===== src/rtl/note_player_pkg.sv =====
// Shared constants for the multi-channel note player: default widths,
// ROM segment map and the update-pass state encoding.
// No logic; imported by the core.
package note_player_pkg;

    // Default geometry of the player.
    localparam int NP_NUM_CHANNELS = 4;
    localparam int NP_PITCH_W      = 6;
    localparam int NP_DUR_W        = 5;
    localparam int NP_INSTR_W      = 4;
    localparam int NP_ENV_STEPS_W  = 3;
    localparam int NP_ENV_W        = 9;
    localparam int NP_ROM_AW       = 8;
    localparam int NP_ROM_DW       = 16;

    // ROM map: MSB selects the segment, the phase segment keeps the hi/lo
    // halves of the increment in adjacent words.
    localparam logic ROM_SEG_PHASE = 1'b0;
    localparam logic ROM_SEG_ENV   = 1'b1;
    localparam logic PHASE_HALF_HI = 1'b0;
    localparam logic PHASE_HALF_LO = 1'b1;

    // Update pass: one HI/LO/ENV/OUT round per channel.
    typedef enum logic [2:0] {
        ST_IDLE,
        ST_HI,
        ST_LO,
        ST_ENV,
        ST_OUT
    } state_e;

endpackage


===== src/rtl/note_player_multi.sv =====
// Purpose: per-channel note state plus a frame pass that looks up phase/envelope in a shared ROM.
// Latency: first o_valid 4 cycles after i_frame_stb, then one result per 4 cycles (4*NUM_CHANNELS pass).
// Backpressure: none; a frame strobe arriving mid-pass is dropped and flagged on o_overrun.
module note_player_multi
    import note_player_pkg::*;
#(
    parameter int NUM_CHANNELS = NP_NUM_CHANNELS,
    parameter int PITCH_W      = NP_PITCH_W,
    parameter int DUR_W        = NP_DUR_W,
    parameter int INSTR_W      = NP_INSTR_W,
    parameter int ENV_STEPS_W  = NP_ENV_STEPS_W,
    parameter int ENV_W        = NP_ENV_W,
    parameter int ROM_AW       = NP_ROM_AW,
    parameter int ROM_DW       = NP_ROM_DW
) (
    input  logic                            i_clk,
    input  logic                            i_rst_n,
    input  logic                            i_frame_stb,
    input  logic                            i_note_stb,
    input  logic                            i_load,
    input  logic [$clog2(NUM_CHANNELS)-1:0] i_chan,
    input  logic [PITCH_W-1:0]              i_pitch,
    input  logic [DUR_W-1:0]                i_duration,
    input  logic [INSTR_W-1:0]              i_instrument,
    output logic                            o_valid,
    output logic [$clog2(NUM_CHANNELS)-1:0] o_chan,
    output logic [2*ROM_DW-1:0]             o_phase_delta,
    output logic [ENV_W-1:0]                o_envelope,
    output logic [NUM_CHANNELS-1:0]         o_done,
    output logic                            o_busy,
    output logic                            o_overrun,
    output logic [ROM_AW-1:0]               o_rom_addr,
    input  logic [ROM_DW-1:0]               i_rom_data
);

    localparam int CW = $clog2(NUM_CHANNELS);
    localparam logic [ENV_STEPS_W-1:0] STEP_MAX = '1;

    state_e                                     state_q, state_d;
    logic [CW-1:0]                              chan_q, chan_d;

    logic [NUM_CHANNELS-1:0][PITCH_W-1:0]       pitch_q;
    logic [NUM_CHANNELS-1:0][INSTR_W-1:0]       instr_q;
    logic [NUM_CHANNELS-1:0][DUR_W-1:0]         dur_q;
    logic [NUM_CHANNELS-1:0][ENV_STEPS_W-1:0]   step_q;
    logic [NUM_CHANNELS-1:0]                    act_q;

    logic [NUM_CHANNELS-1:0]                    load_hit, done_d, step_inc;

    logic [PITCH_W-1:0]                         snap_pitch_q;
    logic [INSTR_W-1:0]                         snap_instr_q;
    logic [ENV_STEPS_W-1:0]                     snap_step_q;
    logic                                       snap_act_q;
    logic [ROM_DW-1:0]                          hi_q, lo_q;

    logic [ROM_AW-1:0]                          rom_addr_d, rom_addr_q;
    logic                                       valid_q, busy_q, overrun_q;
    logic [CW-1:0]                              out_chan_q;
    logic [2*ROM_DW-1:0]                        phase_q;
    logic [ENV_W-1:0]                           env_q;
    logic [NUM_CHANNELS-1:0]                    done_q;

    // Pass sequencing: four one-cycle states per channel, channel 0 first.
    always_comb begin
        state_d = state_q;
        chan_d  = chan_q;
        case (state_q)
            ST_IDLE: begin
                if (i_frame_stb) begin
                    state_d = ST_HI;
                    chan_d  = '0;
                end
            end
            ST_HI:  state_d = ST_LO;
            ST_LO:  state_d = ST_ENV;
            ST_ENV: state_d = ST_OUT;
            ST_OUT: begin
                if (chan_q == CW'(NUM_CHANNELS - 1)) begin
                    state_d = ST_IDLE;
                    chan_d  = '0;
                end else begin
                    state_d = ST_HI;
                    chan_d  = chan_q + CW'(1);
                end
            end
            default: state_d = ST_IDLE;
        endcase
    end

    // ROM address is registered on entry to each state so the data lands in the following state.
    always_comb begin
        rom_addr_d = '0;
        case (state_d)
            ST_HI:   rom_addr_d = ROM_AW'({ROM_SEG_PHASE, pitch_q[chan_d], PHASE_HALF_HI});
            ST_LO:   rom_addr_d = ROM_AW'({ROM_SEG_PHASE, snap_pitch_q, PHASE_HALF_LO});
            ST_ENV:  rom_addr_d = ROM_AW'({ROM_SEG_ENV, snap_instr_q, snap_step_q});
            default: rom_addr_d = '0;
        endcase
    end

    // Per-channel decode: a load on the same channel overrides tick and envelope advance.
    always_comb begin
        load_hit = '0;
        done_d   = '0;
        step_inc = '0;
        for (int c = 0; c < NUM_CHANNELS; c++) begin
            load_hit[c] = i_load && (i_chan == CW'(c));
            done_d[c]   = i_note_stb && act_q[c] && (dur_q[c] == '0) && !load_hit[c];
            step_inc[c] = (state_q == ST_OUT) && (chan_q == CW'(c)) && snap_act_q
                          && act_q[c] && (step_q[c] != STEP_MAX);
        end
    end

    // FSM state and channel pointer.
    always_ff @(posedge i_clk or negedge i_rst_n) begin
        if (!i_rst_n) begin
            state_q <= ST_IDLE;
            chan_q  <= '0;
        end else begin
            state_q <= state_d;
            chan_q  <= chan_d;
        end
    end

    // Channel registers: load, duration countdown, envelope step advance.
    always_ff @(posedge i_clk or negedge i_rst_n) begin
        if (!i_rst_n) begin
            pitch_q <= '0;
            instr_q <= '0;
            dur_q   <= '0;
            step_q  <= '0;
            act_q   <= '0;
        end else begin
            for (int c = 0; c < NUM_CHANNELS; c++) begin
                if (load_hit[c]) begin
                    pitch_q[c] <= i_pitch;
                    instr_q[c] <= i_instrument;
                    dur_q[c]   <= i_duration;
                    step_q[c]  <= '0;
                    act_q[c]   <= 1'b1;
                end else begin
                    if (i_note_stb && act_q[c]) begin
                        if (dur_q[c] == '0) begin
                            act_q[c] <= 1'b0;
                        end else begin
                            dur_q[c] <= dur_q[c] - DUR_W'(1);
                        end
                    end
                    if (step_inc[c]) begin
                        step_q[c] <= step_q[c] + ENV_STEPS_W'(1);
                    end
                end
            end
        end
    end

    // Snapshot on entry to HI, then capture the hi/lo ROM words as they arrive.
    always_ff @(posedge i_clk or negedge i_rst_n) begin
        if (!i_rst_n) begin
            snap_pitch_q <= '0;
            snap_instr_q <= '0;
            snap_step_q  <= '0;
            snap_act_q   <= 1'b0;
            hi_q         <= '0;
            lo_q         <= '0;
        end else begin
            if (state_d == ST_HI) begin
                snap_pitch_q <= pitch_q[chan_d];
                snap_instr_q <= instr_q[chan_d];
                snap_step_q  <= step_q[chan_d];
                snap_act_q   <= act_q[chan_d];
            end
            if (state_q == ST_LO) begin
                hi_q <= i_rom_data;
            end
            if (state_q == ST_ENV) begin
                lo_q <= i_rom_data;
            end
        end
    end

    // Registered outputs; the envelope word is taken straight from the ROM at the end of OUT.
    always_ff @(posedge i_clk or negedge i_rst_n) begin
        if (!i_rst_n) begin
            valid_q    <= 1'b0;
            out_chan_q <= '0;
            phase_q    <= '0;
            env_q      <= '0;
            done_q     <= '0;
            busy_q     <= 1'b0;
            overrun_q  <= 1'b0;
            rom_addr_q <= '0;
        end else begin
            valid_q    <= (state_q == ST_OUT);
            done_q     <= done_d;
            busy_q     <= (state_d != ST_IDLE);
            overrun_q  <= i_frame_stb && (state_q != ST_IDLE);
            rom_addr_q <= rom_addr_d;
            if (state_q == ST_OUT) begin
                out_chan_q <= chan_q;
                phase_q    <= snap_act_q ? {hi_q, lo_q} : '0;
                env_q      <= snap_act_q ? i_rom_data[ENV_W-1:0] : '0;
            end
        end
    end

    assign o_valid       = valid_q;
    assign o_chan        = out_chan_q;
    assign o_phase_delta = phase_q;
    assign o_envelope    = env_q;
    assign o_done        = done_q;
    assign o_busy        = busy_q;
    assign o_overrun     = overrun_q;
    assign o_rom_addr    = rom_addr_q;

endmodule


===== config.mk =====
export PLATFORM = asap7
export DESIGN_NAME = note_player_multi
export DESIGN_NICKNAME = d
export VERILOG_FILES = /design/src/rtl/note_player_pkg.sv /design/src/rtl/note_player_multi.sv
export SDC_FILE = /design/constraint.sdc
export NUM_CORES = 1
export LEC_CHECK = 0
export BUFFER_PORTS_ARGS = -buffer_cell BUFx4_ASAP7_75t_R
export CORE_MARGIN = 1
export CORE_UTILIZATION = 55
export CORNER = BC
export CTS_CLUSTER_SIZE = 10
export DETAILED_ROUTE_END_ITERATION = 16
export GPL_TIMING_DRIVEN = 0
export MAX_ROUTING_LAYER = M5
export PLACE_DENSITY = 0.77
export SKIP_LAST_GASP = 1
export SYNTH_ARGS = -nofsm -noshare
export SYNTH_HDL_FRONTEND = slang
export SYNTH_SLANG_ARGS = --single-unit
export TNS_END_PERCENT = 1

===== constraint.sdc =====
# times in ps, capacitances in fF
create_clock -name i_clk -period 250 [get_ports i_clk]
set_input_delay 12.5 -clock i_clk [delete_from_list [all_inputs] [get_ports i_clk]]
set_output_delay 12.5 -clock i_clk [all_outputs]
set_load 0.5 [all_outputs]

Word level (Yosys, flattened, before mapping)
Cells that the tools add are included.

Order comparisons: 1. Mux-type cells: 49. $add $sub $neg: 9. Equality and inequality tests: 21. Reduce and logical (&&, ||, !) cells: 66.

Operators by type and width (number): two-way mux 5 bit (12); logical AND 1 bit (33); two-way mux 32 bit (1); two-way mux 3 bit (10); case mux 8 bit (3 select lines) (1); nonzero test 2 bit (12); zero test 5 bit (4); subtractor 5 x 1 -> 5 bit (second input constant) (4); AND reduction 2 bit (8); case mux 3 bit (5 select lines) (1); two-way mux 1 bit (14); adder 3 x 1 -> 3 bit (second input constant) (4); binary-select mux 6 bit (select 2 bit) (1); equality test 3 x 2 -> 1 bit (second input constant) (4); inequality test 3 bit (second input constant) (4); two-way mux 9 bit (1); binary-select mux 4 bit (select 2 bit) (1); equality test 2 bit (second input constant) (4); inequality test 2 bit (second input constant) (4); binary-select mux 3 bit (select 2 bit) (1); equality test 3 x 1 -> 1 bit (second input constant) (2); two-way mux 6 bit (1); nonzero test 3 bit (2); equality test 2 x 1 -> 1 bit (second input constant) (2); other kinds (10) (15).

Input bits: 38. Register bits: 185. Logic and storage cells: 182.

Longest topological paths before layout
Gate-level depths: netlist (run 1).

Depth in word-level cells: 7. Gate-level depth with buffers: 10. Gate-level depth less buffers: 7.

Worst setup path before layout (run 1)
OpenSTA, ideal clock, no wires.

Kind: reg2reg. Start: register state_q[1]. End: register snap_instr_q[2]. Stages on the path, launching flop included: 10. Path buffers: 2. Data required time: 234.5 ps. Arrival time: 199.9 ps. Path slack: 34.7 ps. Path through: DFFASRHQNx1 NAND2x1 OA21x2 OR2x6 INVx5 BUFx12f BUFx12f AND2x2 AO221x1 AOI22x1.

Longest elaborated chain between the ends: 4. Elaborated cells on any way between the ends: 11. Classes of those cells: eq/ne (5); mux (5); reduce/logical (1).

RTL lines: from (decl) (RTL line note_player_multi.sv:39) `state_e state_q, state_d;`; from (signal assigned) (RTL line note_player_multi.sv:120) `state_q <= state_d;`; equality test 3 bit or zero test 3 bit (tied branches) (RTL line note_player_multi.sv:67) `case (state_q)`; case mux 2 bit (2 select lines) (*) (RTL line note_player_multi.sv:67); net chan_d[0] (RTL line note_player_multi.sv:40) `logic [CW-1:0] chan_q, chan_d;`; binary-select mux 4 bit (select 2 bit) (*) (RTL line note_player_multi.sv:169) `snap_instr_q <= instr_q[chan_d];`; two-way mux 4 bit (not written as such) (*) (RTL line note_player_multi.sv:169); to (signal assigned) (RTL line note_player_multi.sv:169); to (decl) (RTL line note_player_multi.sv:51) `logic [INSTR_W-1:0] snap_instr_q;`.

Mark *: on every way through the listed nets, which the timed path passes. The rest lies on a longest branch. The select of a mux whose other input is x is not followed. A chain may end at the register's enable or synchronous reset.

Worst setup path in the final report (run 1)
Same ends and word-level chain as after synthesis.

==> flow_metrics.py, run 1 <==
metrics = {
    "sta": {
        "report.final.slew_viol_count": 0,
        "fin_skew_ps": 4.789,
        "final_hold_viol_count": 0,
        "fin_tns_setup_ps": 0,
        "slew_headroom_pct": 47.54,
        "worstMarginPinSlew_ps": 167.9,
        "rsz0062_at_grt": "no",
        "fin_ws_ps": 9.061,
        "setup_viol": 0,
        "fmax_ghz": 4.150,
        "period_needed_ps": 240.9,
        "finalCritPeriodShare_pct": 96.38,
    },
    "clock_network": {
        "clock_path_buffers": 2,
        "hold_buffers": 136,
        "cts_tree": "done",
        "cts_root_buf": "BUFx4",
        "numCtsBuffers": 17,
        "clk_pin_slew_ps": 14,
        "cts_sinks": 185,
        "post_cts_resized": 0,
        "htreeDepth": 4,
        "clock_latency_ps": 65,
        "post-cts-setup-buffers": 0,
    },
    "worst_setup_path": {
        "rr_endpoint": "snap_instr_q[2]",
        "cp.depth": 9,
        "critPathMaxFanout": 10,
        "crit_family": "simple AND/OR/NAND/NOR gates",
        "path_class": "reg2reg",
        "crit_chain": "NAND2x1 -> OA21x2 -> OR2x6 -> INVx5 -> BUFx12f -> BUFx12f -> AND2x2 -> AO221x1 -> AOI22x1",
        "end_kind": "flip-flop",
        "r2r-start": "state_q[1]",
        "reg2reg_depth": 9,
        "cp_slowest_cell": "DFFASRHQNx1",
        "crit_buf_inv": 3,
        "start_kind": "flip-flop",
        "worst_ep_required_time_ps": 297,
        "crit_top_cell": "BUFx12f",
        "worstPathArrival_ps": 288,
        "rrSetupSlack_ps": 9,
        "critPathCapture": "snap_instr_q[2]",
        "startpoint": "state_q[1]",
        "slowest_delay_ps": 51,
    },
    "floorplanning": {
        "dieArea_um2": 290.8,
        "row_count": 55,
        "core-area_um2": 222.9,
        "die_w_um": 17.05,
        "io_pins": 96,
        "fp.dieH_um": 17.05,
        "start_util_pct": 55.90,
    },
    "yosys": {
        "syn_avg_cell_area_um2": 0.1608,
        "syn_area_um2": 124.6,
        "ys.flop_type": "DFFASRHQNx1",
        "ys_types": 37,
        "syn_inst": 775,
        "async_flop_share_pct": 100.0,
        "ys_ff_latch": 185,
        "yosysWarnings": 1,
        "ys_seq_area_share_pct": 56.28,
    },
    "power": {
        "pwr-share-seq_pct": 37.9,
        "p_switching_mw": 1.724,
        "p_int_mw": 3.229,
        "p_per_area_mw_per_mm2": 30390,
        "p_comb_share_pct": 42.7,
        "peakVddDrop_uv": 10540,
        "p_leak_nw": 75.24,
        "swShare_pct": 34.80,
        "clkPwrFrac_pct": 19.5,
    },
    "cells_and_area": {
        "syn_to_final_growth_pct": 30.81,
        "finish.net_count": 1250,
        "final_cell_mix": "DFFASRHQNx1, TIEHIx1, BUFx2",
        "drive_above_1_share_pct": 35.59,
        "antenna_cells": 0,
        "stdcell_area_um2": 163.0,
    },
    "placed_design": {
        "gp_congestion": 0.5901,
        "post-place-ws_ps": 15.27,
        "io_buffers": 95,
        "dpl.hpwl_um": 1774,
        "placed_cell_area_um2": 146.2,
    },
    "grt": {
        "grt_pass1_wl_um": 4232,
        "grt_use_total_pct": 14.92,
        "grt_pass1_vias": 8290,
        "grt_max_degree": 71,
        "grt.overflow.total": 0,
    },
    "routing": {
        "post-route-drc-count": 0,
        "vias_per_cell": 6.691,
        "drt_iter0_drc": 158,
        "ant_nets": 0,
        "drt_first_pass_iters": 4,
        "wl_per_cell_um": 1.981,
        "vias": 8933,
        "drt_wl_total_um": 2645,
    },
    "flow_run": {
        "cap_violations": 0,
    },
    "min_path": {
        "hold_path_class": "in2async",
    },
    "status": {
        "status": "finished clean",
    },
}
[synth_stat cells (6+ instances only)]
cell / n / share of area, %
AND2x2: 34 / 2.4
AND4x1: 9 / 0.74
AO222x2: 12 / 1.7
AO22x1: 9 / 0.95
OR2x2: 14 / 0.98
BUFx2: 38 / 2.2
DFFASRHQNx1: 185 / 56
AND3x1: 13 / 0.91
XNOR2x2: 15 / 1.9
OAI21x1: 9 / 0.84
OAI22x1: 32 / 3.7
AOI21x1: 8 / 0.75
OR3x1: 26 / 1.8
NAND2x1: 8 / 0.56
AO221x1: 8 / 0.94
OA21x2: 40 / 3.3
OA211x2: 6 / 0.56
NOR2x1: 79 / 5.5
INVx1: 100 / 3.5
AOI22x1: 7 / 0.82
AO21x1: 102 / 7.2
[worst reg2reg max path, delay by kind of cell, from the launching register on]
kind | cells | stage delay [ps]
AND/OR/NAND/NOR | 3 | 71
AO/OA/AOI/OAI | 3 | 67
flip-flops | 1 | 51
buffers and inverters | 3 | 36
[power by group through the flow]
stage	Clock [mW]	Combinational, mW	Sequential [mW]
3_5_place_dp	0	1.98	1.89
6_report	0.964	2.11	1.88
5_1_grt	0.999	2.21	1.89
2_1_floorplan	0	1.54	1.86
3_3_place_gp	0	1.96	1.89
4_1_cts	0.967	2.11	1.87
[area by class of cell]
type / instances / area [um^2]
Inverter: 102 / 4.549
Tap cell: 110 / 3.208
Clock inverter: 12 / 2.858
Sequential cell: 185 / 70.13
Buffer: 43 / 3.645
Fill cell: 1044 / 59.92
Timing Repair Buffer: 234 / 20.32
Multi-Input combinational cell: 444 / 46.25
Tie cell: 185 / 8.092
Clock buffer: 20 / 3.951
[kinds of logic (layout without fill, tap and decap cells)]
kind of cell    Yosys count  after routing  synth area share [%]
flops                   185            185                 56.28
compound gates          235            235                 21.00
simple gates            191            191                 13.78
buf+inv                 145            411                 6.575
other cells               1            185               0.03510
xor+xnor                 18             18                 2.328
[how the worst min path moves through the flow]
| stage | endpoint | slack [ps] | cells past startpoint |
|---|---|---|---|
| after CTS | lo_q[2] | 0.5 | 5 |
| after global routing | lo_q[1] | 2 | 5 |
| final | lo_q[1] | 1 | 5 |
| after floorplan | act_q[0] | -4 | 0 |
| after detailed placement | o_overrun | 33 | 2 |
| after global placement | o_overrun | 33 | 2 |
[flip-flops by register name, indices dropped and copies added (netlist names), 2 cells and up]
signal	count
act_q	4
chan_q	2
dur_q	20
hi_q	16
instr_q	16
lo_q	16
o_chan	2
o_done	4
o_envelope	9
o_phase_delta	32
o_rom_addr	8
pitch_q	24
snap_instr_q	4
snap_pitch_q	6
snap_step_q	3
state_q	3
step_q	12
[stage by stage]
stage               power [mW]  std cells  util (%)  hold WS [ps]
floorplan                3.400        959         -        -4.404
global placement         3.851       1164     65.30         32.76
detailed placement       3.879       1166     65.59         32.57
CTS                      4.947       1334     73.09        0.4902
global route             5.100       1335     73.12         2.188
finish                   4.953       1335     73.12         1.138
[metal layers]
metal	global-route usage (%)	vias to the layer above	part of all wire, %	wire length (um)
M4	2.452	67	10	271
M6	-	0	0	0
M7	-	-	0	0
M5	2.355	0	2.4	64
M1	-	3292	-	-
M3	25.17	571	53	1405
M2	25.74	5003	34	903
Note: power is estimated with default switching activity, not from simulation.
==> run 2: changes to the inputs <==
ABC_AREA = 1   (was default)
PLACE_DENSITY = 0.76   (was 0.77)
==> run 2 against run 1 <==
  * The flow now finishes with violations (hold timing)
  * Largest cell class unchanged
  * Global-route usage is 0.79 points lower
  * Sequential share of layout area is 2.4 points lower
  * Final cell count is 11% higher
  * Clock power is 0.5% lower
  * Core utilization is 1.2 points lower
  * Sequential power hardly changed
  * Worst setup slack better by 11 ps
  * Routed wire length is 3.4% higher
==> flow_metrics.py, run 2 <==
metrics = {
    "status": {
        "status": "finished with violations",
        "violations": "hold timing",
    },
    "yosys": {
        "syn_avg_cell_area_um2": 0.1451,
        "ys_seq_area_share_pct": 51.98,
        "syn_inst": 930,
        "yosysWarnings": 1,
        "synth_top_area_cell": "DFFASRHQNx1",
        "synthTopCellsByCount": "DFFASRHQNx1, INVx1, AO21x1",
        "synth_top_area_share_pct": 51.98,
        "syn_area_um2": 134.9,
        "synth_area_leaders": "DFFASRHQNx1, AO21x1, NOR2x1",
        "ys.flop_type": "DFFASRHQNx1",
        "ys_types": 30,
        "yosys.cell_count.top_type": "DFFASRHQNx1",
        "async_flop_share_pct": 100.0,
        "ys_ff_latch": 185,
    },
    "flow_run": {
        "cap_violations": 0,
    },
    "placed_design": {
        "placed_cell_area_um2": 156.6,
        "gp_congestion": 0.6166,
        "dpl.hpwl_um": 1928,
        "io_buffers": 95,
    },
    "routing": {
        "ant_nets": 0,
        "m3_wirelength_um": 1454,
        "vias_per_cell": 6.473,
        "drt_wl_total_um": 2735,
        "drt_iter0_drc": 159,
        "top_layer": "M5",
        "post-route-drc-count": 0,
        "wl_per_cell_um": 1.850,
        "route.m4.wl_um": 251,
        "m2_length_um": 984,
        "drt_first_pass_iters": 4,
        "vias": 9567,
    },
    "sta": {
        "rsz0062_at_grt": "no",
        "fin_tns_setup_ps": 0,
        "finalCritPeriodShare_pct": 92.03,
        "setup_viol": 0,
        "fin_skew_ps": 6.180,
        "worstMarginPinSlew_ps": 159.7,
        "fmax_ghz": 4.346,
        "whs_ps": -0.9656,
        "final_hold_viol_count": 1,
        "report.final.slew_viol_count": 0,
        "slew_headroom_pct": 50.09,
        "period_needed_ps": 230.1,
    },
    "cells_and_area": {
        "final_cell_mix": "DFFASRHQNx1, TIEHIx1, INVx1",
        "largest_register_ffs": 32,
        "syn_to_final_growth_pct": 28.02,
        "antenna_cells": 0,
        "finish.net_count": 1389,
        "stdcell_area_um2": 172.7,
        "fin_util_pct": 71.92,
        "drive_above_1_share_pct": 25.51,
        "final-seq-area_um2": 70.13,
        "fillers": 1223,
        "multi_input_area_um2": 53.07,
    },
    "worst_setup_path": {
        "slowest_delay_ps": 57,
        "rrSetupSlack_ps": 20,
        "worstPathArrival_ps": 280,
        "start_kind": "flip-flop",
        "path_class": "reg2reg",
        "critPathMaxFanout": 10,
        "worst_ep_required_time_ps": 300,
        "cp_slowest_cell": "DFFASRHQNx1",
        "end_kind": "flip-flop",
        "crit_top_cell": "NAND2x2",
        "crit_chain": "NAND2x2 -> NOR2x2 -> NAND2x2 -> BUFx12f -> NAND3x1 -> AOI21x1 -> OAI21x1 -> NAND2x1",
    },
    "floorplanning": {
        "fp.dieH_um": 17.66,
        "dieArea_um2": 311.9,
        "io_pins": 96,
        "core-area_um2": 240.2,
        "die_w_um": 17.66,
        "row_count": 57,
        "start_util_pct": 56.18,
    },
    "grt": {
        "grt_use_total_pct": 14.13,
        "grt.overflow.total": 0,
        "grt_max_degree": 73,
        "grt_pass1_vias": 8673,
        "grt_pass1_wl_um": 4328,
    },
    "clock_network": {
        "cts_root_buf": "BUFx4",
        "htreeDepth": 4,
        "cts_sinks": 185,
        "cts_tree": "done",
        "numCtsBuffers": 17,
        "clk_pin_slew_ps": 15,
        "clock_path_buffers": 2,
        "post_cts_resized": 0,
        "clock_latency_ps": 66,
    },
    "power": {
        "p_leak_nw": 78.47,
        "peakVddDrop_uv": 11310,
        "p_per_area_mw_per_mm2": 30690,
        "power_mw": 5.300,
    },
    "min_path": {
        "hold_path_class": "in2async",
    },
}
-- run 2: worst max-delay path, delay by kind of cell (launching register included) --
family | cells | cell delay (ps)
and+or+nand+nor | 5 | 102
DFF | 1 | 57
AOI/OAI and AO/OA | 2 | 24
buffers and inverters | 1 | 23
-- run 2: cell type report --
cell class	count	share of cell area (%)
clock inverter	14	2.127
tap	114	1.925
multi-input combinational	523	30.73
sequential	185	40.60
timing repair buffer	218	11.09
tie	185	4.685
clock buffer	18	2.085
buffer	44	2.220
inverter	177	4.541
-- run 2: metrics by stage --
step,hold slack (ps),worst slack [ps],cells
final,-0.9656,19.92,1478
after global routing,0.2988,11.11,1478
after CTS,0.7374,25.06,1469
after detailed placement,29.07,26.17,1325
after global placement,32.62,28.21,1323
after floorplan,-4.404,50.76,1114
-- run 2: worst paths after layout --
kind / to / from / depth (start not counted)
worst min register to register: o_phase_delta[21] / hi_q[5] / 2
min in group i_clk: dur_q[18] / i_duration[3] / 5
worst max-delay path: o_rom_addr[3] / state_q[1] / 8
max in group asynchronous: step_q[1] / i_rst_n / 5
worst max register to register: o_rom_addr[3] / state_q[1] / 8
worst min-delay path: pitch_q[17] / i_rst_n / 5
-- run 2: logic make-up (layout without fill, tap and decap cells) --
logic type / after synthesis / after routing / share of synthesized area [%]
compound gates: 262 / 262 / 20.92
simple gates: 254 / 254 / 17.58
buf+inv: 221 / 471 / 8.656
flops: 185 / 185 / 51.98
xor+xnor: 7 / 7 / 0.8321
other cells: 1 / 185 / 0.03242
-- run 2: per-layer routing --
metal,track usage [%],vias up
M5,1.779,0
M2,25.16,5358
M3,23.65,530
M4,2.216,45
M7,-,-
M6,-,0
M1,-,3634
-- run 2: where the power goes --
part | internal [mW] | switching [mW] | total, mW
logic | 1.19 | 1.28 | 2.47
registers | 1.63 | 0.238 | 1.87
clock network | 0.460 | 0.499 | 0.959
-- run 2: what timing repair did --
item                                    4_1_cts  5_1_grt
hold endpoints to repair                    147       14
endpoints found under the setup margin        0        0
setup buffers                                 0        0
hold buffers                                112        9
